<file path="config.mk">
export PLATFORM = asap7
export DESIGN_NAME = seq_mul
export DESIGN_NICKNAME = d
export VERILOG_FILES = /design/src/rtl/seq_mul_pkg.sv /design/src/rtl/mul_sign_fix.sv /design/src/rtl/seq_mul.sv
export SDC_FILE = /design/constraint.sdc
export NUM_CORES = 1
export LEC_CHECK = 0
export BUFFER_PORTS_ARGS = -buffer_cell BUFx2_ASAP7_75t_R
export CORE_MARGIN = 1
export CORE_UTILIZATION = 54
export CORNER = TC
export DETAILED_ROUTE_END_ITERATION = 10
export GPL_TIMING_DRIVEN = 0
export PLACE_DENSITY = 0.78
export SYNTH_ARGS = -nofsm -noshare
export SYNTH_HDL_FRONTEND = slang
export SYNTH_HIERARCHICAL = 1
export SYNTH_MINIMUM_KEEP_SIZE = 0
export SYNTH_SLANG_ARGS = --single-unit
</file>
<file path="constraint.sdc">
# times in ps, capacitances in fF
create_clock -name clk -period 480 [get_ports clk]
set_input_delay 72 -clock clk [delete_from_list [all_inputs] [get_ports clk]]
set_output_delay 72 -clock clk [all_outputs]
set_load 0.5 [all_outputs]
</file>
<file path="src/rtl/seq_mul_pkg.sv">
// -----------------------------------------------------------------------------
// seq_mul_pkg
//   Shared definitions for the sequential shift-add multiplier:
//   - state_t   : FSM state encoding (IDLE / CALC / DONE)
//   - cnt_width : width of the step counter, wide enough to hold N
// -----------------------------------------------------------------------------
package seq_mul_pkg;

    typedef enum logic [1:0] {
        IDLE = 2'd0,
        CALC = 2'd1,
        DONE = 2'd2
    } state_t;

    // Step counter is loaded with N, so it needs clog2(N+1) bits.
    function automatic int cnt_width(input int n);
        return $clog2(n + 1);
    endfunction

endpackage

</file>
<file path="src/rtl/mul_sign_fix.sv">
// -----------------------------------------------------------------------------
// mul_sign_fix
//   Combinational conditional two's-complement negate, W bits wide.
//   Used as |v| (neg = sign bit of v) on the operands and as the final
//   sign restore on the 2W-bit product.
//
//   Ports:
//     a    in  W  value to transform
//     neg  in  1  1 = output -a, 0 = output a
//     y    out W  result (wraps modulo 2^W, so |-2^(W-1)| = 2^(W-1) unsigned)
// -----------------------------------------------------------------------------
module mul_sign_fix #(
    parameter int W = 8
) (
    input  logic [W-1:0] a,
    input  logic         neg,
    output logic [W-1:0] y
);

    always_comb begin
        y = neg ? (-a) : a;
    end

endmodule

</file>
<file path="src/rtl/seq_mul.sv">
// -----------------------------------------------------------------------------
// seq_mul
//   Sequential radix-2 shift-add multiplier with signed/unsigned mode and a
//   start/busy/done handshake. One N+1-bit adder, N compute cycles, one
//   result every N+1 cycles when start is held high.
//
//   Ports:
//     clk        in  1   rising-edge clock
//     rst_n      in  1   asynchronous active-low reset
//     start      in  1   request a multiply (accepted in IDLE or DONE)
//     is_signed  in  1   1 = two's-complement operands, sampled with start
//     x          in  N   multiplicand, sampled with start
//     y          in  N   multiplier, sampled with start
//     busy       out 1   high while computing
//     done       out 1   one-cycle pulse, p holds a new result
//     p          out 2N  product, held until the next result completes
// -----------------------------------------------------------------------------
module seq_mul
    import seq_mul_pkg::*;
#(
    parameter int N = 8
) (
    input  logic           clk,
    input  logic           rst_n,
    input  logic           start,
    input  logic           is_signed,
    input  logic [N-1:0]   x,
    input  logic [N-1:0]   y,
    output logic           busy,
    output logic           done,
    output logic [2*N-1:0] p
);

    localparam int CW = cnt_width(N);

    state_t           state;
    logic [CW-1:0]    cnt;
    logic [N-1:0]     a_mag;
    logic             neg;
    // Upper half: running partial sum. Lower half: the multiplier magnitude,
    // consumed LSB-first as the whole register shifts right; after N steps
    // the full 2N-bit unsigned product sits in acc.
    logic [2*N-1:0]   acc;

    logic [N-1:0]     x_abs;
    logic [N-1:0]     y_abs;
    logic [N:0]       sum;
    logic [2*N-1:0]   acc_next;
    logic [2*N-1:0]   p_fix;

    // Operand magnitudes at capture (raw when unsigned).
    mul_sign_fix #(.W(N)) u_fix_x (
        .a   (x),
        .neg (is_signed & x[N-1]),
        .y   (x_abs)
    );

    mul_sign_fix #(.W(N)) u_fix_y (
        .a   (y),
        .neg (is_signed & y[N-1]),
        .y   (y_abs)
    );

    // One shift-add step: N+1-bit sum keeps the carry, then shift right.
    always_comb begin
        sum      = {1'b0, acc[2*N-1:N]} + {1'b0, (acc[0] ? a_mag : {N{1'b0}})};
        acc_next = {sum, acc[N-1:1]};
    end

    // Sign restore on the final step's accumulator; a zero product stays zero.
    mul_sign_fix #(.W(2*N)) u_fix_p (
        .a   (acc_next),
        .neg (neg),
        .y   (p_fix)
    );

    always_ff @(posedge clk or negedge rst_n) begin
        if (!rst_n) begin
            state <= IDLE;
            cnt   <= '0;
            a_mag <= '0;
            neg   <= 1'b0;
            acc   <= '0;
            busy  <= 1'b0;
            done  <= 1'b0;
            p     <= '0;
        end else begin
            done <= 1'b0;
            case (state)
                IDLE, DONE: begin
                    if (start) begin
                        a_mag <= x_abs;
                        neg   <= is_signed & (x[N-1] ^ y[N-1]);
                        acc   <= {{N{1'b0}}, y_abs};
                        cnt   <= CW'(N);
                        busy  <= 1'b1;
                        state <= CALC;
                    end else begin
                        state <= IDLE;
                    end
                end
                CALC: begin
                    acc <= acc_next;
                    cnt <= cnt - 1'b1;
                    // Last step: publish the signed result on this same edge.
                    if (cnt == CW'(1)) begin
                        p     <= p_fix;
                        busy  <= 1'b0;
                        done  <= 1'b1;
                        state <= DONE;
                    end
                end
                default: begin
                    state <= IDLE;
                end
            endcase
        end
    end

endmodule

</file>
== After elaboration in Yosys (flattened, before gate mapping) ==
Cells that the tools add are included.
W data, S select, Z words.
Cells by class
  $add $sub $neg: 5
  equal/unequal tests: 5
  muxes and demuxes: 16
  bitwise operators: 4
  reduce and logical (&&, ||, !) cells: 7
Operator list (number)
  $mux W16: 2
  $pmux W16 S2: 1
  $mux W8: 3
  $neg A16 Y16: 1
  $neg A8 Y8: 2
  $add A8 B8 Y9: 1
  $pmux W4 S2: 1
  $reduce_and A2 Y1: 3
  $mux W1: 5
  $eq A4 B1 Y1 const B: 1
  $mux W4: 1
  $ne A2 B2 Y1 const B: 2
  $pmux W2 S2: 1
  $sub A4 B1 Y4 const B: 1
  $and A1 B1 Y1: 3
  $reduce_and A3 Y1: 1
  $eq A2 B1 Y1 const B: 1
  $eq A2 B2 Y1 const B: 1
  $logic_not A2 Y1: 1
  $mux W2: 1
  $pmux W1 S2: 1
  $reduce_bool A2 Y1: 1
  $reduce_or A2 Y1: 1
  $xor A1 B1 Y1: 1
Word-level totals
  bits in registers: 49
  input bits: 20
  logic and storage cells: 45

== Longest topological paths before layout ==
Gate-level depths: netlist (run 1).
  depth after elaboration: 4
  mapped depth: 15
  mapped depth without buffers: 12

== Modules after synthesis ==
The synthesis (run 1) kept the hierarchy.
By module, submodules not included
  seq_mul: instances 1, cells each 288, area each 40.285 um^2, seq. area each 18.575 um^2
  mul_sign_fix at u_fix_p: instances 1, cells each 44, area each 5.263 um^2, seq. area each 0.000 um^2
  mul_sign_fix at u_fix_x ...: instances 2, cells each 20, area each 2.347 um^2, seq. area each 0.000 um^2

== Worst setup path after synthesis (run 1) ==
No wires, ideal clock.
  kind: reg2reg
  start point: register acc[0]
  end point: register p[15]
  data arrival time: 497.0 ps
  setup slack: -36.3 ps
  stages on the path, launching flop included: 16
  period minus slack after synthesis: 516.3 ps
  cell sequence: DFFASRHQNx1 -> BUFx6f -> BUFx2 -> BUFx2 -> OR2x2 -> FAx1 -> INVx1 -> OR4x1 -> AND5x1 -> AO21x1 -> AO21x1 -> AND2x2 -> OR4x1 -> OA21x2 -> XOR2x2 -> AO21x1
On the way
  word-level cells in the longest chain between the ends: 4
RTL lines
  from (decl): RTL line seq_mul.sv:43  | logic [2*N-1:0] acc;
  from (signal assigned): RTL line seq_mul.sv:94  | acc <= {{N{1'b0}}, y_abs};
  from (signal assigned): RTL line seq_mul.sv:103  | acc <= acc_next;
  $mux W8: RTL line seq_mul.sv:66  | sum = {1'b0, acc[2*N-1:N]} + {1'b0, (acc[0] ? a_mag : {N{1'b0}})};
  $add A8 B8 Y9: RTL line seq_mul.sv:66
  via sum[6]: RTL line seq_mul.sv:47  | logic [N:0] sum;
  $neg A16 Y16: RTL line mul_sign_fix.sv:21  | y = neg ? (-a) : a;
  $mux W16: RTL line mul_sign_fix.sv:21
  via p_fix[15]: RTL line seq_mul.sv:49  | logic [2*N-1:0] p_fix;
  to (signal assigned): RTL line seq_mul.sv:107  | p <= p_fix;
  to (decl): RTL line seq_mul.sv:31  | output logic [2*N-1:0] p
The timed path passes the listed nets, and every way through them passes these cells.
A chain may end at the register's enable or synchronous reset.

== Final worst setup path (run 1) ==
Ends and elaborated chain as after synthesis.

==> results of run 1 <==
==> report_power, final <==
| group | total [mW] | internal [mW] | leakage (nW) | switching [mW] |
|---|---|---|---|---|
| logic | 0.535 | 0.287 | 31.2 | 0.248 |
| registers | 0.239 | 0.193 | 8.22 | 0.0457 |
| clock network | 0.0622 | 0.0206 | 0.861 | 0.0415 |
| total | 0.836 | 0.501 | 40.3 | 0.335 |
==> cell usage in the layout, fill, tap and decap left out, drive strengths merged, types with 3 or more instances in the layout <==
| master | synthesis | routed |
|---|---|---|
| AND2 | 14 | 14 |
| AND3 | 7 | 7 |
| AO21 | 44 | 44 |
| AO32 | 14 | 14 |
| AOI21 | 4 | 4 |
| BUF | 22 | 71 |
| DFFASRHQN | 49 | 49 |
| INV | 43 | 45 |
| MAJ | 3 | 3 |
| NAND2 | 20 | 20 |
| NOR2 | 25 | 25 |
| OA21 | 17 | 17 |
| OAI21 | 4 | 4 |
| OR2 | 12 | 12 |
| OR3 | 20 | 20 |
| OR4 | 12 | 12 |
| OR5 | 4 | 4 |
| TIEHI | 1 | 49 |
| XNOR2 | 27 | 27 |
| XOR2 | 16 | 16 |
==> cell usage after synthesis, types with 2 or more instances <==
master       count
DFFASRHQNx1     49
AO21x1          44
INVx1           43
NOR2x1          25
XNOR2x2         25
BUFx2           21
NAND2x1         20
OR3x1           19
OA21x2          17
AND2x2          14
AO32x1          14
OR2x2           12
XOR2x2           9
OR4x1            8
AND3x1           7
XOR2x1           7
AOI21x1          4
OAI21x1          4
OR4x2            4
OR5x1            4
MAJx2            3
AND4x1           2
AO211x2          2
NAND3x1          2
OAI22x1          2
XNOR2x1          2
==> layout make-up <==
class / count / area share
tie: 49 / 0.0364
timing repair buffer: 43 / 0.0558
buffer: 22 / 0.0350
inverter: 43 / 0.0320
multi-input combinational: 257 / 0.477
clock buffer: 6 / 0.00917
clock inverter: 2 / 0.00372
sequential: 49 / 0.316
tap: 70 / 0.0347
==> timing repair <==
| item | 4_1_cts | 5_1_grt |
|---|---|---|
| setup buffers | 6 | 0 |
| resized for setup | 4 | 0 |
| pin swaps | 8 | 0 |
| setup endpoints to repair | 2 | 1 |
| hold buffers | 0 | 0 |
==> worst max-delay path by stage <==
stage	startpoint	endpoint	depth (start not counted)
floorplan	acc[0]	p[15]	15
global placement	acc[0]	p[15]	15
detailed placement	acc[0]	p[15]	15
CTS	acc[0]	p[15]	15
global route	acc[0]	p[15]	15
finish	acc[0]	p[15]	15
==> layer usage <==
metal,track usage,up-vias,share of wire
M7,0,-,0
M6,0,0,0
M5,0.0223,0,0.029
M4,0.0239,22,0.11
M3,0.163,228,0.48
M2,0.192,1880,0.37
M1,-,1388,-
==> worst max-delay path, delay by kind of cell (launching register included) <==
family | cells | cell delay, ps
buffers and inverters | 4 | 85
XOR/XNOR | 1 | 33
flip-flops | 1 | 69
AO/OA/AOI/OAI | 4 | 98
AND/OR/NAND/NOR | 5 | 154
adder cells (fa/ha/maj) | 1 | 31
==> kinds of logic (layout without fill, tap and decap cells) <==
logic type | Yosys count | count (layout) | share of synthesized area
AND/OR/NAND/NOR | 119 | 119 | 0.219
AO/OA/AOI/OAI | 91 | 91 | 0.188
buffers and inverters | 65 | 116 | 0.0708
flip-flops | 49 | 49 | 0.370
XOR/XNOR | 43 | 43 | 0.140
adder cells (fa/ha/maj) | 4 | 4 | 0.0119
other | 1 | 49 | 0.000871
==> sequential cells by signal, indices dropped and copies added (netlist names) <==
register,flops
busy,1
neg,1
cnt,4
done,1
state,2
a_mag,8
acc,16
p,16
==> results.py, run 1 <==
metrics = {
    "run_status": {
        "run_status": "finished with violations",
        "violations": "negative setup slack",
    },
    "cells_and_area": {
        "synthToLayoutAreaGrowth_pct": 17.1,
        "final_util": 0.648,
        "final_area_um2": 58.8,
        "ff_latch_area_um2": 18.6,
        "fillCellCount": 497,
        "finalNetCount": 491,
        "drive_gt1_frac": 0.348,
        "multiInputGateArea_um2": 28.1,
        "instances_no_fill": 541,
        "diodes": 0,
    },
    "worst_setup_path": {
        "timing.rr.start": "acc[0]",
        "path_class": "flop to flop",
        "worstPathMaxFanout": 4,
        "cp_cell_sequence": "BUFx6f > BUFx12f > BUFx12f > OR2x2 > FAx1 > INVx1 > OR4x1 > AND5x1 > AO21x2 > AO21x1 > AND2x2 > OR4x1 > OA21x2 > XOR2x2 > AO21x1",
        "r2r_cells": 15,
        "cp.required_ps": 524,
        "rrSetupSlack_ps": -7,
        "timing.rr.end": "p[15]",
        "startpoint_type": "flop",
        "worst_setup_path_end_kind": "flop",
        "arrival_ps": 531,
        "cpMaxStageDelayCell": "DFFASRHQNx1",
        "slowest_delay_ps": 69,
    },
    "sta": {
        "finalCritPeriodShare": 1.01,
        "setup_ws_ps": -7.04,
        "fmax_ghz": 2.05,
        "fin_crit_ps": 487,
        "tns_ps": -7.04,
        "worstMarginPinSlew_ps": 211,
        "slew_violations": 0,
        "fin_worst_skew_ps": 6.75,
        "relSlewSlack": 0.341,
        "finalHoldViolCount": 0,
        "hold_slack_ps": 38.0,
        "rsz0062_at_grt": "true",
        "setup_viol": 1,
    },
    "detailed_routing": {
        "detail-route-antenna-nets": 0,
        "drt-pass1-iter-count": 3,
        "vias": 3518,
        "wl_m4_um": 99,
        "routedWlPerCell_um": 1.63,
        "drc": 0,
        "wl_um": 884,
        "wl_m2_um": 330,
        "wl_m3_um": 427,
        "routed_via_density": 6.50,
        "drt-initial-drc-count": 86,
    },
    "floorplan": {
        "die_w_um": 11.6,
        "core_area_um2": 90.8,
        "initial_core_util": 0.553,
        "pin_count": 38,
        "rows": 35,
        "dieArea_um2": 136,
        "die_y_um": 11.6,
    },
    "synth": {
        "netlist-cell-type-count": 35,
        "avgSynthCellArea_um2": 0.135,
        "syn-cell-area_um2": 50.2,
        "yosys.area.top_type": "DFFASRHQNx1",
        "postSynthCellCount": 372,
        "yosysSeqAreaShare": 0.370,
        "synth_area_leaders": "DFFASRHQNx1 (37%), XNOR2x2 (8.0%), AO21x1 (7.7%)",
        "yosysWarnings": 35,
        "async_flop_share": 1.00,
        "ys.flop_type": "DFFASRHQNx1",
        "synth_top_area_frac": 0.370,
        "synth_seq_cells": 49,
    },
    "clock_network": {
        "clk_pin_slew_ps": 48,
        "cts-root-buf": "BUFx2",
        "cts-htree-levels": 2,
        "cts_buffers": 5,
        "clock_path_buffers": 2,
        "insertion_delay_ps": 59,
        "cts_tree": "done",
        "cts.sinks": 49,
    },
    "grt": {
        "grt_pass1_wl_um": 1480,
        "grt_max_degree": 50,
        "grt_pass1_vias": 3299,
        "grt-ovfl-total": 0,
        "grt_use_total": 0.0820,
    },
    "placement": {
        "detailed_place_hpwl_um": 675,
        "io_buffers": 37,
        "placed_cell_area_um2": 57.3,
        "pre_cts_ws_ps": -27.8,
        "dpl.cell_count": 527,
        "gp_congestion": 0.581,
    },
    "job": {
        "cap_violations": 0,
    },
    "power": {
        "ir_drop_mv": 4.27,
        "leakagePower_nw": 40.3,
        "powerDensity_mw_per_mm2": 14200,
        "power_mw": 0.836,
    },
    "min_path": {
        "hp-start": "is_signed",
        "min_to": "neg",
        "hp-class": "primary input to flop",
        "worstHoldPathCells": 3,
    },
}
(Power assumes the default switching activity.)
==> inputs of run 2 (changes only) <==
ABC_AREA = 1   (was unset)
GPL_ROUTABILITY_DRIVEN = 0   (was unset)
==> run 2 against run 1 <==
Effect of this change:
- combinational power about the same
- worst hold slack better by 1.1 ps
- design area up 4.0%
- the run now ends clean
- total power down 0.69%
- area after synthesis up 6.6%
==> results.py, run 2 <==
metrics = {
    "cells_and_area": {
        "fillCellCount": 567,
        "diodes": 0,
        "final_cell_mix": "INVx1 (60), BUFx2 (54), DFFASRHQNx1 (49), TIEHIx1 (49), NOR2x1 (45)",
        "final_common_cell": "INVx1",
        "final_area_um2": 61.2,
        "instances_no_fill": 566,
        "largest_registers": "acc (16), p (16), a_mag (8)",
        "drive_gt1_frac": 0.229,
        "synthToLayoutAreaGrowth_pct": 14.2,
        "final_util": 0.637,
        "finalNetCount": 514,
    },
    "synth": {
        "yosys.area.top_type": "DFFASRHQNx1",
        "yosysSeqAreaShare": 0.347,
        "async_flop_share": 1.00,
        "avgSynthCellArea_um2": 0.134,
        "netlist-cell-type-count": 36,
        "synth_top_area_frac": 0.347,
        "syn-cell-area_um2": 53.6,
        "synth_seq_cells": 49,
        "synth_area_leaders": "DFFASRHQNx1 (35%), NOR2x1 (7.3%), OAI21x1 (6.5%)",
        "yosys.cell_count.top_type": "INVx1",
        "yosysWarnings": 35,
        "postSynthCellCount": 401,
        "synth_common_cells": "INVx1 (60), DFFASRHQNx1 (49), NOR2x1 (45), AO21x1 (31), NAND2x1 (31)",
        "ys.flop_type": "DFFASRHQNx1",
    },
    "detailed_routing": {
        "drc": 0,
        "drt-initial-drc-count": 94,
        "detail-route-antenna-nets": 0,
        "drt-pass1-iter-count": 4,
        "routedWlPerCell_um": 1.50,
        "routed_via_density": 6.10,
        "wl_um": 847,
        "vias": 3454,
    },
    "clock_network": {
        "cts_setup_buffers": 0,
        "clk_pin_slew_ps": 44,
        "hold_buffers": 0,
        "cts_buffers": 5,
        "cts-root-buf": "BUFx2",
        "insertion_delay_ps": 57,
        "cts_resized": 0,
        "cts_tree": "done",
        "clock_path_buffers": 2,
        "cts.sinks": 49,
        "cts-htree-levels": 2,
    },
    "power": {
        "powerDensity_mw_per_mm2": 13600,
        "power.internal_mw": 0.446,
        "switching_share": 0.463,
        "ir_drop_mv": 4.42,
        "switching_power_mw": 0.385,
        "leakagePower_nw": 39.4,
        "pwr-share-clk": 0.070,
        "seq_power_share": 0.289,
        "share_comb_of_total_power": 0.641,
    },
    "sta": {
        "fin_crit_ps": 455,
        "fmax_ghz": 2.20,
        "fin_worst_skew_ps": 5.90,
        "slew_violations": 0,
        "relSlewSlack": 0.358,
        "finalCritPeriodShare": 0.949,
        "setup_viol": 0,
        "finalHoldViolCount": 0,
        "tns_ps": 0,
        "worstMarginPinSlew_ps": 205,
        "rsz0062_at_grt": "false",
    },
    "run_status": {
        "run_status": "completed",
    },
    "grt": {
        "grt-ovfl-total": 0,
        "grt_pass1_wl_um": 1420,
        "grt_max_degree": 50,
        "grt_use_total": 0.0765,
        "grt_pass1_vias": 3291,
    },
    "placement": {
        "placed_cell_area_um2": 60.5,
        "dpl.cell_count": 558,
        "io_buffers": 37,
        "detailed_place_hpwl_um": 721,
    },
    "worst_setup_path": {
        "rrSetupSlack_ps": 25,
        "cp.required_ps": 521,
        "worst_setup_path_end_kind": "flop",
        "arrival_ps": 497,
        "r2r_cells": 11,
        "timing.rr.end": "p[13]",
        "cp-startpoint": "acc[0]",
        "worstPathMaxFanout": 10,
        "startpoint_type": "flop",
        "timing.rr.start": "acc[0]",
        "path_class": "flop to flop",
    },
    "floorplan": {
        "dieArea_um2": 143,
        "core_area_um2": 96.1,
        "initial_core_util": 0.558,
        "rows": 36,
        "pin_count": 38,
        "die_w_um": 12.0,
        "die_y_um": 12.0,
    },
    "job": {
        "cap_violations": 0,
    },
    "min_path": {
        "hp-class": "primary input to flop",
        "worstHoldPathCells": 3,
        "hp-start": "x[6]",
        "min_to": "a_mag[6]",
    },
}
==> run 2: cell count changes after synthesis, sizes merged, moves of 14 or more <==
| cell | previous run | this run |
|---|---|---|
| INV | 43 | 64 |
| OR3 | 20 | 6 |
| OAI21 | 4 | 30 |
| AND3 | 7 | 26 |
| NAND2 | 20 | 34 |
| XNOR2 | 27 | 8 |
| NOR2 | 25 | 50 |
==> run 2: worst max-delay path, cell delays in order (launching register included) <==
cell and delay, ps:
DFFASRHQNx1 90, BUFx12f 33, NOR3x2 19, INVx1 17
FAx1 109, NOR2x1 39, NAND2x1 30, NOR2x1 18
AOI21x1 17, XOR2x1 23, AND3x1 25, AO21x1 16
==> run 2: layer usage <==
layer | GRT usage | share of wire | up-vias | wire, um
M3 | 0.165 | 0.52 | 149 | 441
M1 | - | - | 1399 | -
M2 | 0.172 | 0.36 | 1887 | 308
M4 | 0.0198 | 0.086 | 19 | 73
M7 | 0 | 0 | - | 0
M6 | 0 | 0 | 0 | 0
M5 | 0.0158 | 0.027 | 0 | 23
==> run 2: cells by family after synthesis <==
group           count (synthesis)  synth area share
buf+inv                        82            0.0866
simple gates                  138             0.259
compound gates                 94             0.192
flops                          49             0.347
other cells                     1          0.000817
fa+ha+maj                       1           0.00381
xor+xnor                       36             0.111
==> run 2: how the worst max path moves through the flow <==
stage / to / slack (ps) / depth (start not counted)
floorplan: p[13] / 61 / 14
global placement: p[13] / 34 / 11
detailed placement: p[13] / 30 / 11
CTS: p[13] / 21 / 11
global route: p[13] / 5 / 11
finish: p[13] / 25 / 11
==> run 2: power groups by stage <==
stage	clock network (mW)	logic, mW	registers, mW
2_1_floorplan	0	0.465	0.240
3_3_place_gp	0	0.526	0.243
3_5_place_dp	0	0.535	0.245
4_1_cts	0.0594	0.535	0.240
5_1_grt	0.0627	0.559	0.244
6_report	0.0584	0.532	0.240
==> run 2: cell type report <==
type	count	area, um2	area share
clock buffers	6	0.539	0.00882
inverters	64	2.92	0.0477
multi-input cells	269	30.3	0.496
clock inverters	2	0.160	0.00262
flip-flops and latches	49	18.6	0.304
well taps	72	2.10	0.0343
plain buffers	18	1.72	0.0281
tie cells	49	2.14	0.0350
repair buffers	37	2.70	0.0441
==> run 2: through the flow <==
step                      setup slack, ps  power [mW]  hold WS (ps)
after floorplan                      61.3       0.705          50.8
after global placement               34.1       0.770          68.8
after detailed placement             29.8       0.779          68.6
after CTS                            20.6       0.835          38.4
after global routing                 5.19       0.866          37.0
final                                24.7       0.831          39.1
==> inputs of run 3 (changes only) <==
CORE_UTILIZATION = 55   (was 54)
PLACE_DENSITY = 0.76   (was 0.78)
clock period = 540 ps   (was 480 ps; I/O delays follow)
==> run 3 against run 2 <==
Effect of this change:
- first-iteration DRC count fell by 60%
- worst setup slack improved by 57 ps
- fmax fell by 0.63%
- sequential power fell by 11%
- wire length fell by 0.94%
- sequential share of layout area barely moved
- critical path depth did not move
- non-clock buffer count did not move
- clock-buffer cell count did not move
- critical path type unchanged
- largest power group unchanged
==> results.py, run 3 (synthesis gave the netlist of run 2 again) <==
metrics = {
    "worst_setup_path": {
        "rrSetupSlack_ps": 82,
        "arrival_ps": 499,
        "worst_setup_path_end_kind": "flop",
        "startpoint_type": "flop",
        "worstPathMaxFanout": 10,
        "cp.required_ps": 580,
        "path_class": "flop to flop",
    },
    "floorplan": {
        "initial_core_util": 0.561,
        "core_area_um2": 95.5,
        "die_y_um": 11.9,
        "dieArea_um2": 141,
        "rows": 36,
        "die_w_um": 11.9,
        "pin_count": 38,
    },
    "cells_and_area": {
        "largest_registers": "acc (16), p (16), a_mag (8)",
        "diodes": 0,
        "final_cell_mix": "INVx1 (60), BUFx2 (54), DFFASRHQNx1 (49), TIEHIx1 (49), NOR2x1 (45)",
        "final_common_cell": "INVx1",
        "synthToLayoutAreaGrowth_pct": 14.1,
        "finalNetCount": 514,
        "drive_gt1_frac": 0.227,
    },
    "clock_network": {
        "cts_setup_buffers": 0,
        "insertion_delay_ps": 56,
        "cts.sinks": 49,
        "cts_resized": 0,
        "cts_buffers": 5,
        "cts-root-buf": "BUFx2",
        "hold_buffers": 0,
        "cts-htree-levels": 2,
        "clock_path_buffers": 2,
        "cts_tree": "done",
        "clk_pin_slew_ps": 39,
    },
    "placement": {
        "io_buffers": 37,
        "detailed_place_hpwl_um": 712,
    },
    "job": {
        "cap_violations": 0,
    },
    "detailed_routing": {
        "routedWlPerCell_um": 1.48,
        "detail-route-antenna-nets": 0,
        "drc": 0,
        "vias": 3444,
        "wl_um": 839,
        "drt-pass1-iter-count": 3,
        "routed_via_density": 6.10,
        "drt-initial-drc-count": 38,
    },
    "run_status": {
        "run_status": "completed",
    },
    "sta": {
        "fin_worst_skew_ps": 6.28,
        "relSlewSlack": 0.353,
        "worstMarginPinSlew_ps": 207,
        "slew_violations": 0,
        "finalCritPeriodShare": 0.849,
        "rsz0062_at_grt": "false",
        "fmax_ghz": 2.18,
        "fin_crit_ps": 458,
        "setup_viol": 0,
        "tns_ps": 0,
        "finalHoldViolCount": 0,
    },
    "power": {
        "leakagePower_nw": 39.4,
        "power.internal_mw": 0.397,
        "pwr-share-clk": 0.069,
        "ir_drop_mv": 4.15,
        "share_comb_of_total_power": 0.642,
        "switching_power_mw": 0.340,
        "power_mw": 0.737,
        "seq_power_share": 0.290,
        "switching_share": 0.461,
        "powerDensity_mw_per_mm2": 12100,
    },
    "grt": {
        "grt_pass1_wl_um": 1450,
        "grt_max_degree": 50,
        "grt-ovfl-total": 0,
        "grt_use_total": 0.0782,
        "grt_pass1_vias": 3285,
    },
    "min_path": {
        "hp-class": "primary input to flop",
    },
}
run 3: changes by cell type in the layout (fill, tap and decap cells not counted), sizes merged:
cell	before	now
INV	66	65
run 3: stage by stage:
step	std cells	hold WS (ps)	setup slack [ps]	instance area [um2]	util
floorplan	449	59.8	121	55.7	-
global placement	558	68.7	93.0	60.5	0.633
detailed placement	558	68.4	92.5	60.5	0.633
CTS	565	49.8	83.9	61.1	0.640
global route	565	48.6	70.1	61.1	0.640
finish	565	50.4	81.8	61.1	0.640
run 3: layout make-up:
type	instances	area, um2
Sequential cell	49	18.6
Inverter	64	2.92
Clock buffer	6	0.569
Multi-Input combinational cell	269	30.3
Tie cell	49	2.14
Timing Repair Buffer	37	2.70
Tap cell	72	2.10
Buffer	18	1.72
Clock inverter	1	0.0729
Fill cell	559	34.4
run 3: per-layer routing:
| metal | GRT usage | wire (um) | up-vias |
|---|---|---|---|
| M7 | 0 | 0 | - |
| M2 | 0.182 | 322 | 1869 |
| M4 | 0.0201 | 76 | 17 |
| M5 | 0.0139 | 17 | 0 |
| M3 | 0.165 | 423 | 161 |
| M1 | - | - | 1397 |
| M6 | 0 | 0 | 0 |
run 3: path summary, 6_finish.rpt:
check,from,endpoint,cells after the start
setup / recovery,acc[0],p[13],11
hold / removal,x[6],a_mag[6],3
setup reg to reg,acc[0],p[13],11
hold reg to reg,busy,busy,2
max in group asynchronous,rst_n,a_mag[5],1
min in group asynchronous,rst_n,p[2],1
run 3: power groups by stage:
stage	Clock [mW]	Combinational, mW	Sequential [mW]
after global routing	0.0542	0.498	0.217
after floorplan	0	0.413	0.213
after CTS	0.0516	0.476	0.214
after global placement	0	0.469	0.216
after detailed placement	0	0.475	0.218
final	0.0506	0.473	0.214
run 3: critical path, cell delays in order, from the launching register on:
cell         delay [ps]
DFFASRHQNx1          90
BUFx12f              32
NOR3x2               20
INVx1                17
FAx1                112
NOR2x1               39
NAND2x1              31
NOR2x1               18
AOI21x1              18
XOR2x1               23
AND3x1               25
AO21x1               16
